--- config.mk ---
export PLATFORM = asap7
export DESIGN_NAME = spi_slave_core
export DESIGN_NICKNAME = d
export VERILOG_FILES = /design/src/rtl/spi_slave_core.sv
export SDC_FILE = /design/constraint.sdc
export NUM_CORES = 1
export LEC_CHECK = 0
export BUFFER_PORTS_ARGS = -buffer_cell BUFx4_ASAP7_75t_R
export CORE_UTILIZATION = 45
export CORNER = TC
export DETAILED_ROUTE_END_ITERATION = 8
export PLACE_DENSITY_LB_ADDON = 0.05
export SLEW_MARGIN = 20
export SYNTH_ARGS = -nofsm -noshare
export SYNTH_HDL_FRONTEND = slang
export SYNTH_SLANG_ARGS = --single-unit
--- constraint.sdc ---
# times in ps, capacitances in fF
create_clock -name clk_i -period 730 [get_ports clk_i]
set_input_delay 36.5 -clock clk_i [delete_from_list [all_inputs] [get_ports clk_i]]
set_output_delay 36.5 -clock clk_i [all_outputs]
set_load 0.5 [all_outputs]
--- src/rtl/spi_slave_core.sv ---
// -----------------------------------------------------------------------------
// spi_slave_core
// SPI slave endpoint. sck/ssn/mosi are oversampled in the clk_i domain through
// SYNC_STAGES-deep synchronizers; all four CPOL/CPHA modes, MSB first.
// A single-entry TX holding register feeds the shifter. When it is empty at a
// load point, DEFAULT_TX is shifted out and tx_underrun_o pulses.
//
// Optional build macro: SPI_SLV_RX_HOLD_EN
//   defined   : adds rx_ack_i / rx_overrun_o. rx_valid_o becomes a level that
//               is held until rx_ack_i. rx_overrun_o is sticky.
//   undefined : rx_valid_o is a one-cycle pulse.
//
// Ports
//   clk_i, rstn_i          system clock, async active-low reset
//   cpol_i, cpha_i         SPI mode, captured at frame start
//   sck_i, ssn_i, mosi_i   SPI pins from the master (asynchronous)
//   miso_o, miso_oe_o      SPI data to the master and its output enable
//   tx_valid_i/tx_ready_o/tx_data_i    TX byte handshake
//   rx_valid_o/rx_data_o               received byte
//   tx_underrun_o          pulse when DEFAULT_TX was loaded
// -----------------------------------------------------------------------------
module spi_slave_core #(
    parameter int                DATA_W      = 8,
    parameter logic [DATA_W-1:0] DEFAULT_TX  = {DATA_W{1'b1}},
    parameter int                SYNC_STAGES = 2
) (
    input  logic              clk_i,
    input  logic              rstn_i,
    input  logic              cpol_i,
    input  logic              cpha_i,
    input  logic              sck_i,
    input  logic              ssn_i,
    input  logic              mosi_i,
    output logic              miso_o,
    output logic              miso_oe_o,
    input  logic              tx_valid_i,
    output logic              tx_ready_o,
    input  logic [DATA_W-1:0] tx_data_i,
    output logic              rx_valid_o,
    output logic [DATA_W-1:0] rx_data_o,
`ifdef SPI_SLV_RX_HOLD_EN
    input  logic              rx_ack_i,
    output logic              rx_overrun_o,
`endif
    output logic              tx_underrun_o
);

    localparam int              CNT_W    = (DATA_W > 2) ? $clog2(DATA_W) : 1;
    localparam logic [CNT_W-1:0] CNT_LAST = CNT_W'(DATA_W - 1);

    typedef enum logic [0:0] {
        IDLE   = 1'b0,
        ACTIVE = 1'b1
    } state_e;

    state_e                  state_q;
    logic [SYNC_STAGES-1:0]  sck_sync_q;
    logic [SYNC_STAGES-1:0]  ssn_sync_q;
    logic [SYNC_STAGES-1:0]  mosi_sync_q;
    logic                    sck_prev_q;
    logic                    ssn_prev_q;
    logic                    cpol_q;
    logic                    cpha_q;
    logic [CNT_W-1:0]        bit_cnt_q;
    logic [DATA_W-1:0]       rx_shift_q;
    logic [DATA_W-1:0]       tx_shift_q;
    logic [DATA_W-1:0]       rx_data_q;
    logic                    rx_valid_q;
    logic                    miso_q;
    logic                    miso_oe_q;
    logic                    underrun_q;
    logic                    tx_ready_q;
    logic [DATA_W-1:0]       hold_q;
`ifdef SPI_SLV_RX_HOLD_EN
    logic                    rx_overrun_q;
`endif

    logic                    sck_s;
    logic                    ssn_s;
    logic                    mosi_s;
    logic                    sck_rise_s;
    logic                    sck_fall_s;
    logic                    ssn_fall_s;
    logic                    sample_s;
    logic                    shift_s;
    logic                    load_evt_s;
    logic [DATA_W-1:0]       load_byte_s;

    assign sck_s  = sck_sync_q[SYNC_STAGES-1];
    assign ssn_s  = ssn_sync_q[SYNC_STAGES-1];
    assign mosi_s = mosi_sync_q[SYNC_STAGES-1];

    assign miso_o        = miso_q;
    assign miso_oe_o     = miso_oe_q;
    assign tx_ready_o    = tx_ready_q;
    assign rx_valid_o    = rx_valid_q;
    assign rx_data_o     = rx_data_q;
    assign tx_underrun_o = underrun_q;
`ifdef SPI_SLV_RX_HOLD_EN
    assign rx_overrun_o  = rx_overrun_q;
`endif

    // Synchronizers for the asynchronous SPI pins plus edge-detect history.
    always_ff @(posedge clk_i or negedge rstn_i) begin
        if (!rstn_i) begin
            sck_sync_q  <= '0;
            ssn_sync_q  <= '1;
            mosi_sync_q <= '0;
            sck_prev_q  <= 1'b0;
            ssn_prev_q  <= 1'b1;
        end else begin
            sck_sync_q  <= {sck_sync_q[SYNC_STAGES-2:0], sck_i};
            ssn_sync_q  <= {ssn_sync_q[SYNC_STAGES-2:0], ssn_i};
            mosi_sync_q <= {mosi_sync_q[SYNC_STAGES-2:0], mosi_i};
            sck_prev_q  <= sck_s;
            ssn_prev_q  <= ssn_s;
        end
    end

    // Edge roles and shifter load events.
    always_comb begin
        sck_rise_s  = sck_s & ~sck_prev_q;
        sck_fall_s  = ~sck_s & sck_prev_q;
        ssn_fall_s  = ssn_prev_q & ~ssn_s;
        sample_s    = 1'b0;
        shift_s     = 1'b0;
        load_evt_s  = 1'b0;
        load_byte_s = tx_ready_q ? DEFAULT_TX : hold_q;
        if (state_q == ACTIVE) begin
            // Leading edge leaves the idle level cpol; cpha picks which edge samples.
            if (cpha_q) begin
                sample_s = cpol_q ? sck_rise_s : sck_fall_s;
                shift_s  = cpol_q ? sck_fall_s : sck_rise_s;
            end else begin
                sample_s = cpol_q ? sck_fall_s : sck_rise_s;
                shift_s  = cpol_q ? sck_rise_s : sck_fall_s;
            end
            // Reload for a following byte only while the frame continues.
            load_evt_s = sample_s & (bit_cnt_q == CNT_LAST) & ~ssn_s;
        end else begin
            load_evt_s = ssn_fall_s;
        end
    end

    // TX holding register; tx_ready_q doubles as its empty flag.
    always_ff @(posedge clk_i or negedge rstn_i) begin
        if (!rstn_i) begin
            tx_ready_q <= 1'b1;
            hold_q     <= '0;
        end else if (load_evt_s && !tx_ready_q) begin
            tx_ready_q <= 1'b1;
        end else if (tx_valid_i && tx_ready_q) begin
            hold_q     <= tx_data_i;
            tx_ready_q <= 1'b0;
        end else begin
            tx_ready_q <= tx_ready_q;
        end
    end

    // Frame FSM with shift registers and all registered outputs.
    always_ff @(posedge clk_i or negedge rstn_i) begin
        if (!rstn_i) begin
            state_q      <= IDLE;
            cpol_q       <= 1'b0;
            cpha_q       <= 1'b0;
            bit_cnt_q    <= '0;
            rx_shift_q   <= '0;
            tx_shift_q   <= '0;
            rx_data_q    <= '0;
            rx_valid_q   <= 1'b0;
            miso_q       <= 1'b0;
            miso_oe_q    <= 1'b0;
            underrun_q   <= 1'b0;
`ifdef SPI_SLV_RX_HOLD_EN
            rx_overrun_q <= 1'b0;
`endif
        end else begin
`ifdef SPI_SLV_RX_HOLD_EN
            if (rx_ack_i) begin
                rx_valid_q   <= 1'b0;
                rx_overrun_q <= 1'b0;
            end
`else
            rx_valid_q <= 1'b0;
`endif
            underrun_q <= load_evt_s & tx_ready_q;
            case (state_q)
                IDLE: begin
                    miso_oe_q <= 1'b0;
                    if (ssn_fall_s) begin
                        state_q   <= ACTIVE;
                        miso_oe_q <= 1'b1;
                        cpol_q    <= cpol_i;
                        cpha_q    <= cpha_i;
                        bit_cnt_q <= '0;
                        // cpha=0: the master samples the MSB on the very first edge.
                        if (cpha_i) begin
                            tx_shift_q <= load_byte_s;
                            miso_q     <= 1'b0;
                        end else begin
                            tx_shift_q <= {load_byte_s[DATA_W-2:0], 1'b0};
                            miso_q     <= load_byte_s[DATA_W-1];
                        end
                    end
                end
                ACTIVE: begin
                    if (sample_s) begin
                        rx_shift_q <= {rx_shift_q[DATA_W-2:0], mosi_s};
                        if (bit_cnt_q == CNT_LAST) begin
                            bit_cnt_q  <= '0;
                            rx_data_q  <= {rx_shift_q[DATA_W-2:0], mosi_s};
                            rx_valid_q <= 1'b1;
`ifdef SPI_SLV_RX_HOLD_EN
                            if (rx_valid_q && !rx_ack_i) begin
                                rx_overrun_q <= 1'b1;
                            end
`endif
                            // Full byte: its MSB goes out on the next shift edge.
                            if (!ssn_s) begin
                                tx_shift_q <= load_byte_s;
                            end
                        end else begin
                            bit_cnt_q <= bit_cnt_q + CNT_W'(1);
                        end
                    end
                    if (shift_s) begin
                        miso_q     <= tx_shift_q[DATA_W-1];
                        tx_shift_q <= {tx_shift_q[DATA_W-2:0], 1'b0};
                    end
                    // A partial byte is simply abandoned when ssn rises.
                    if (ssn_s) begin
                        state_q   <= IDLE;
                        miso_oe_q <= 1'b0;
                        miso_q    <= 1'b0;
                    end else begin
                        miso_oe_q <= 1'b1;
                    end
                end
                default: begin
                    state_q   <= IDLE;
                    miso_oe_q <= 1'b0;
                end
            endcase
        end
    end

endmodule
==> results of run 1 <==
critical path: stages (launching register included):
cell,delay (ps)
DFFASRHQNx1,110
INVx1,78
OA21x2,44
NAND2x1,31
NAND2x2,43
AO31x2,31
metrics by stage:
stage	power [mW]	hold slack, ps	setup slack (ps)
2_1_floorplan	0.1864	9.832	445.6
3_3_place_gp	0.1983	46.78	394.0
3_5_place_dp	0.1989	47.40	387.2
4_1_cts	0.2403	9.376	379.0
5_1_grt	0.2484	6.812	366.3
6_report	0.2391	7.787	375.3
final cells by class:
type | instances | area, µm²
Clock buffer | 7 | 0.6415
Clock inverter | 1 | 0.1166
Fill cell | 428 | 35.88
Inverter | 30 | 1.327
Multi-Input combinational cell | 147 | 15.64
Sequential cell | 49 | 18.57
Tap cell | 66 | 1.925
Tie cell | 49 | 2.143
Timing Repair Buffer | 45 | 4.097
synthesized netlist by cell type (4+ instances only):
| library cell | number |
|---|---|
| AND3x1 | 14 |
| NOR2x1 | 19 |
| NAND2x1 | 13 |
| AO31x2 | 4 |
| INVx1 | 29 |
| AOI22x1 | 4 |
| OR3x1 | 5 |
| AND2x2 | 15 |
| BUFx6f | 6 |
| AND5x1 | 8 |
| AO21x1 | 16 |
| BUFx2 | 6 |
| OA21x2 | 14 |
| AOI21x1 | 13 |
| DFFASRHQNx1 | 49 |
sequential cells by signal, indices dropped and copies added, names as in the netlist:
signal,flops
tx_ready_o,1
miso_o,1
miso_oe_o,1
rx_shift_q,7
ssn_prev_q,1
bit_cnt_q,3
hold_q,8
cpol_q,1
tx_underrun_o,1
ssn_sync_q,2
mosi_sync_q,2
tx_shift_q,8
cpha_q,1
rx_valid_o,1
sck_sync_q,2
rx_data_o,8
sck_prev_q,1
logic make-up (layout without fill, tap and decap cells):
family | count (synthesis) | in the layout | share of synthesized area (%)
AND/OR/NAND/NOR | 84 | 84 | 21.81
AO/OA/AOI/OAI | 60 | 60 | 19.24
flip-flops | 49 | 49 | 50.34
buffers and inverters | 42 | 83 | 7.151
XOR/XNOR | 3 | 3 | 1.343
other | 1 | 49 | 0.1185
cell usage in the layout, fill, tap and decap left out, types with 4 or more instances in the layout:
cell type / instances
AOI21x1: 13
INVx1: 29
AND2x2: 15
OR3x1: 5
AND5x1: 8
BUFx4: 28
DFFASRHQNx1: 49
AO31x2: 4
NOR2x1: 19
AND3x1: 14
AOI22x1: 4
TIEHIx1: 49
OA21x2: 14
NAND2x1: 13
AO21x1: 16
BUFx2: 23
worst max path at each step:
stage	start	to	slack [ps]	cells after the start
2_1_floorplan	cpha_q	tx_shift_q[1]	446	6
3_3_place_gp	miso_oe_o	tx_shift_q[0]	394	5
3_5_place_dp	miso_oe_o	tx_shift_q[5]	387	5
4_1_cts	miso_oe_o	tx_shift_q[5]	379	5
5_1_grt	miso_oe_o	tx_shift_q[5]	366	5
6_report	miso_oe_o	tx_shift_q[5]	375	5
metal layers:
metal | up-vias | routed length, µm | GRT usage, %
M7 | - | 0 | 0
M6 | 0 | 0 | 0
M5 | 0 | 16 | 2.014
M4 | 16 | 58 | 2.234
M3 | 142 | 278 | 11.38
M2 | 1309 | 263 | 16.43
M1 | 936 | - | -
power groups by stage:
stage	clock [mW]	sequential (mW)	combinational, mW
floorplan	0	0.117	0.0699
global placement	0	0.122	0.0765
detailed placement	0	0.122	0.0769
CTS	0.0424	0.119	0.0785
global route	0.0442	0.121	0.0831
finish	0.0417	0.119	0.0783
==> out/qor.txt, run 1 <==
Status -> finished, final reports clean
Mean Syn Cell Area -> 0.1544 µm²
Initial Util -> 45.93%
Flop2flop setup slack -> 375 ps
Worst Clk Skew -> 6.618 ps
Power Dens Cells -> 5378 nW/µm²
H-tree levels -> 2
Non-filler cells, final -> 394
CTS tree -> built
P_sw -> 0.08676 mW
Row Count -> 33
Async SR Flop Fraction -> 100.0%
First-pass GRT wire length -> 1032 µm
Slew @ Worst Pin -> 132.5 ps
Post-DP HPWL -> 427.9 µm
Setup TNS -> 0 ps
Final Cycle Share -> 48.59%
Final Util -> 55.34%
Synth-to-Final Area Change -> 20.51%
Total leakage power -> 29.64 nW
Top post-synthesis cells by area -> DFFASRHQNx1 (50%), NOR2x1 (4.5%), AOI21x1 (4.1%), OA21x2 (3.9%), AO21x1 (3.8%)
Die height -> 11.06 µm
Drt via density -> 6.099
HP Class -> in2async
Largest net degree at the start of global routing -> 50
Part of the power in the clock network -> 17.4%
Area leader, netlist -> DFFASRHQNx1
Tmin final -> 354.7 ps
Die X -> 11.06 µm
DRC viols -> 0
CP max FO -> 16
WL/cell -> 1.566 µm
Total global routing overflow -> 0
Reg2reg end -> tx_shift_q[5]
N_diodes -> 0
Final setup viols -> 0
CP endpoint kind -> flop
Post-route cell area -> 44.47 µm²
Combinational Power Share -> 32.8%
DRT iter0 DRCs -> 68
Vias in the first global route -> 2216
Setup repair bufs after CTS -> 0
Die area -> 122.2 µm²
Top-Level Pins -> 29
Final hold vios -> 0
Drt total wl -> 617 µm
Fmax -> 2819 MHz
Post-synthesis sequential area ratio -> 50.34%
Sw frac -> 36.28%
Cell count after placement -> 369
CTS Root Cell -> BUFx2
Worst skew pair latency -> 59 ps
Total Routing Usage GR -> 6.462%
R2r startpoint -> miso_oe_o
Synth unique cells -> 33
Cell count after synthesis -> 239
Sequential Power Share -> 49.8%
Synth Flop Type -> DFFASRHQNx1
Startpoint types -> flop
Placed cell areas -> 42.47 µm²
Critical Path AT -> 397 ps
TritonCTS Buffers -> 5
ANT nets after route -> 0
Detailed Routing Iterations Pass 1 -> 4
Post-cts resize count -> 0
# clock sinks -> 49
Worst R2R Path Depth -> 5
#FFs+latches synth -> 49
Peak VDD IR -> 1.113 mV
Max Cap Viol -> 0
Syn Std Cell Area -> 36.90 µm²
Clk buf depth -> 2
Nets -> 343
RSZ-0062 raised after global routing -> false
Internal power -> 0.1524 mW
Worst endpoint required time -> 773 ps
Routability cong. -> 0.5618
Synthesis Warnings -> 1
Yosys top cell area share -> 50.34%
Slew Viols, Final -> 0
Cts hold-fix bufs -> 17
Setup Crit Path Kind -> reg2reg
Port Buffers -> 28
Via Count -> 2403
Share of layout cells above drive strength 1 -> 28.96%
Worst-path clk slew -> 46 ps
Core Area -> 80.35 µm²
Max transition margin -> 58.60%
Note: power is estimated with default switching activity, not from simulation.
==> run 2: changes to the inputs <==
==> constraint.sdc (replaced) <==
# times in ps, capacitances in fF
create_clock -name clk_i -period 310 [get_ports clk_i]
set_input_delay 15.5 -clock clk_i [delete_from_list [all_inputs] [get_ports clk_i]]
set_output_delay 15.5 -clock clk_i [all_outputs]
set_load 0.5 [all_outputs]
==> out/qor.txt, run 2 (synthesized netlist as in run 1, its figures left out) <==
Drt total wl -> 646 µm
Port Buffers -> 28
Slew @ Worst Pin -> 201.4 ps
Most frequent cells in the layout -> DFFASRHQNx1 (49), TIEHIx1 (49), BUFx2 (40)
Worst skew pair latency -> 59 ps
Power Dens Cells -> 12350 nW/µm²
DRT iter0 DRCs -> 43
RSZ-0062 raised after global routing -> false
Post-DP HPWL -> 458.1 µm
Sequential cell area -> 18.57 µm²
Nets -> 368
Peak VDD IR -> 3.102 mV
Synth-to-Final Area Change -> 25.92%
Startpoint types -> flop
Multi-input logic area -> 15.64 µm²
Setup repair bufs after CTS -> 0
Tmin final -> 302.7 ps
Initial Util -> 45.93%
Routability cong. -> 0.5847
Crit path from -> cpha_q
Critical Path AT -> 345 ps
Hold worst-path end -> ssn_sync_q[0]
# clock sinks -> 49
Clk buf depth -> 2
TritonCTS Buffers -> 5
Worst R2R Path Depth -> 6
Hold path start -> ssn_i
Total Routing Usage GR -> 6.810%
WL/cell -> 1.542 µm
Drt via density -> 5.909
Setup TNS -> 0 ps
Reg2reg end -> tx_shift_q[4]
N_diodes -> 0
Max Cap Viol -> 0
CP max FO -> 7
Setup Crit Path Kind -> reg2reg
Share of layout cells above drive strength 1 -> 33.99%
Post-place setup slack -> 20.13 ps
Total leakage power -> 32.03 nW
Final hold vios -> 0
Tot Pwr -> 0.5737 mW
Die height -> 11.06 µm
Vias in the first global route -> 2299
Fill cells -> 463
Die area -> 122.2 µm²
Slew Viols, Final -> 0
Die X -> 11.06 µm
CTS tree -> built
Worst endpoint required time -> 352 ps
Final Cycle Share -> 97.65%
Top-Level Pins -> 29
HP Class -> in2reg
Status -> finished, final reports clean
ANT nets after route -> 0
Worst Clk Skew -> 6.987 ps
Core Area -> 80.35 µm²
Flop2flop setup slack -> 7 ps
CP endpoint kind -> flop
CTS Root Cell -> BUFx2
Detailed Routing Iterations Pass 1 -> 4
H-tree levels -> 2
Total global routing overflow -> 0
Post-cts resize count -> 0
Worst-path clk slew -> 49 ps
Setup ws final -> 7.274 ps
Final setup viols -> 0
Max transition margin -> 37.08%
First-pass GRT wire length -> 1086 µm
Row Count -> 33
Fmax -> 3303 MHz
Hold Crit Depth -> 4
Largest net degree at the start of global routing -> 46
DRC viols -> 0
R2r startpoint -> cpha_q
Via Count -> 2476
-- run 2: changes by cell type in the layout (fill, tap and decap cells not counted) --
cell,previous run,this run
BUFx6f,0,1
INVx4,0,1
BUFx3,0,6
BUFx2,23,40
-- run 2: per-layer routing --
layer,part of all wire (%),track usage [%],routed length [µm],vias to the layer above
M1,-,-,-,987
M2,43,16.99,277,1359
M3,46,12.29,294,113
M4,8.2,2.300,53,17
M5,3.3,2.116,21,0
M6,0,0,0,0
M7,0,0,0,-
-- run 2: how the worst max path moves through the flow --
stage | cells past startpoint | slack, ps | to
2_1_floorplan | 6 | 26 | tx_shift_q[1]
3_3_place_gp | 5 | 26 | tx_shift_q[0]
3_5_place_dp | 6 | 20 | tx_shift_q[4]
4_1_cts | 6 | 9 | tx_shift_q[4]
5_1_grt | 6 | 0.09 | tx_shift_q[4]
6_report | 6 | 7 | tx_shift_q[4]
-- run 2: critical path, stage by stage, from the launching register on --
cell and delay (ps):
DFFASRHQNx1 83, XOR2x2 45, OR4x2 57, AND3x1 33, BUFx3 29, AOI22x1 16, AO31x2 22
-- run 2: metrics by stage --
stage | cells | hold WS (ps) | area (µm²) | utilization [%]
after floorplan | 287 | -11.17 | 39.00 | -
after global placement | 376 | 28.01 | 43.14 | 53.69
after detailed placement | 376 | 28.06 | 43.14 | 53.69
after CTS | 418 | 3.054 | 46.39 | 57.74
after global routing | 419 | 0.2445 | 46.47 | 57.83
final | 419 | 5.464 | 46.47 | 57.83
-- run 2: repair_timing --
action | in CTS | in global routing
hold buffers | 34 | 1
hold endpoints to repair | 62 | 1
endpoints found under the setup margin | 0 | 0
-- run 2: area by class of cell --
type,instances,area share [%]
timing repair buffer,70,13.08
clock buffer,6,1.224
clock inverter,2,0.4393
inverter,30,2.855
tie,49,4.612
sequential,49,39.97
tap,66,4.142
multi-input combinational,147,33.67
-- run 2: power by group --
group	switching [mW]	total (mW)	internal, mW
Clock	0.0639	0.0980	0.0341
Sequential	0.0510	0.278	0.227
Combinational	0.0952	0.197	0.102
Total	0.210	0.574	0.364
==> run 3: changes to the inputs <==
==> constraint.sdc (replaced) <==
# times in ps, capacitances in fF
create_clock -name clk_i -period 260 [get_ports clk_i]
set_input_delay 13 -clock clk_i [delete_from_list [all_inputs] [get_ports clk_i]]
set_output_delay 13 -clock clk_i [all_outputs]
set_load 0.5 [all_outputs]
==> out/qor.txt, run 3 (synthesized netlist as in run 1, its figures left out) <==
Status -> complete, but fails checks
Total leakage power -> 36.35 nW
CP max FO -> 6
TritonCTS Buffers -> 5
Worst skew pair latency -> 60 ps
Row Count -> 33
Worst endpoint required time -> 298 ps
Final Cycle Share -> 104.4%
# clock sinks -> 49
Max Cap Viol -> 0
N_diodes -> 0
Port Buffers -> 28
CTS Root Cell -> BUFx2
Setup ws final -> -11.45 ps
Startpoint types -> flop
Core Area -> 80.35 µm²
Cell count after placement -> 395
Worst Clk Skew -> 7.328 ps
Via Count -> 2723
Initial Util -> 45.93%
Slew @ Worst Pin -> 164.0 ps
Routability cong. -> 0.5610
Die height -> 11.06 µm
Combinational Power Share -> 37.4%
DRT iter0 DRCs -> 52
Buf+Inv Stages, Crit Path -> 0
Largest net degree at the start of global routing -> 35
Non-filler cells, final -> 446
Crit-path slowest cell -> DFFASRHQNx1
Drt total wl -> 671 µm
H-tree levels -> 2
Setup Crit Path Kind -> reg2reg
Fmax -> 3684 MHz
Part of the power in the clock network -> 16.4%
Crit-path cells -> XOR2x2 -> OR4x2 -> AND3x2 -> AO32x1 -> OAI22x1
Fill cells -> 430
Failing checks -> negative setup slack
RSZ-0062 raised after global routing -> true
Synth-to-Final Area Change -> 33.58%
Placed cell areas -> 44.86 µm²
Peak VDD IR -> 3.699 mV
Most frequent cells in the layout -> DFFASRHQNx1 (49), TIEHIx1 (49), BUFx2 (41)
Total Routing Usage GR -> 6.891%
P_sw -> 0.2541 mW
Final Util -> 61.35%
DRC viols -> 0
Setup TNS -> -104.1 ps
Top-Level Pins -> 29
CTS tree -> built
Post-DP HPWL -> 464.2 µm
Sequential Power Share -> 46.3%
Die X -> 11.06 µm
Post-place setup slack -> -15.39 ps
Max transition margin -> 48.76%
Tmin final -> 271.4 ps
Detailed Routing Iterations Pass 1 -> 3
Nets -> 395
CP max stage delay -> 82 ps
Die area -> 122.2 µm²
Delay-heaviest family, CP -> flip-flops
ANT nets after route -> 0
CP endpoint kind -> flop
Final setup viols -> 17
Drt via density -> 6.105
Power Dens Cells -> 14230 nW/µm²
Internal power -> 0.4474 mW
Final hold vios -> 0
Slew Viols, Final -> 0
WL/cell -> 1.504 µm
Tot Pwr -> 0.7015 mW
Sw frac -> 36.23%
Share of layout cells above drive strength 1 -> 39.21%
First-pass GRT wire length -> 1112 µm
Worst-path clk slew -> 48 ps
Clk buf depth -> 2
HP Class -> in2reg
Total global routing overflow -> 0
Worst hold slack -> 4.073 ps
Vias in the first global route -> 2492
Post-route cell area -> 49.30 µm²
Critical Path AT -> 310 ps
run 3: final cells by class:
cell class | instances | area (µm²) | share of cell area (%)
Sequential cell | 49 | 18.57 | 37.68
Tap cell | 66 | 1.925 | 3.904
Timing Repair Buffer | 97 | 8.661 | 17.57
Clock buffer | 6 | 0.5395 | 1.094
Inverter | 30 | 1.327 | 2.692
Tie cell | 49 | 2.143 | 4.348
Multi-Input combinational cell | 147 | 15.72 | 31.88
Clock inverter | 2 | 0.4082 | 0.8282
run 3: path summary, 6_finish.rpt:
kind | from | to | slack (ps) | depth (start not counted)
max | cpol_q | tx_shift_q[1] | -11 | 5
min | tx_valid_i | tx_ready_o | 4 | 3
max reg2reg | cpol_q | tx_shift_q[1] | -11 | 5
min reg2reg | sck_sync_q[0] | sck_sync_q[1] | 45 | 1
max in group asynchronous | rstn_i | ssn_sync_q[0] | 135 | 5
min in group asynchronous | rstn_i | rx_data_o[6] | 14 | 5
run 3: repair_timing:
item / CTS / global route
setup buffers: 4 / 2
endpoints found under the hold margin: 47 / 3
hold buffers: 33 / 3
pin swaps: 4 / 2
gates resized for setup: 7 / 0
gates cloned: 1 / 0
endpoints found under the setup margin: 19 / 24
run 3: per-layer routing:
| layer | global-route usage (%) | routed length, µm |
|---|---|---|
| M2 | 16.40 | 265 |
| M3 | 12.44 | 312 |
| M4 | 2.694 | 64 |
| M5 | 2.628 | 29 |
| M6 | 0 | 0 |
| M7 | 0 | 0 |
run 3: power groups by stage:
stage               registers, mW  clock network [mW]  logic (mW)
finish                      0.325               0.115       0.262
global route                0.330               0.124       0.275
CTS                         0.325               0.117       0.259
detailed placement          0.333                   0       0.246
global placement            0.332                   0       0.245
floorplan                   0.327                   0       0.196
run 3: worst register-to-register path, stage by stage, from the launching register on:
cell         delay (ps)
DFFASRHQNx1          82
XOR2x2               38
OR4x2                49
AND3x2               32
AO32x1               37
OAI22x1              15
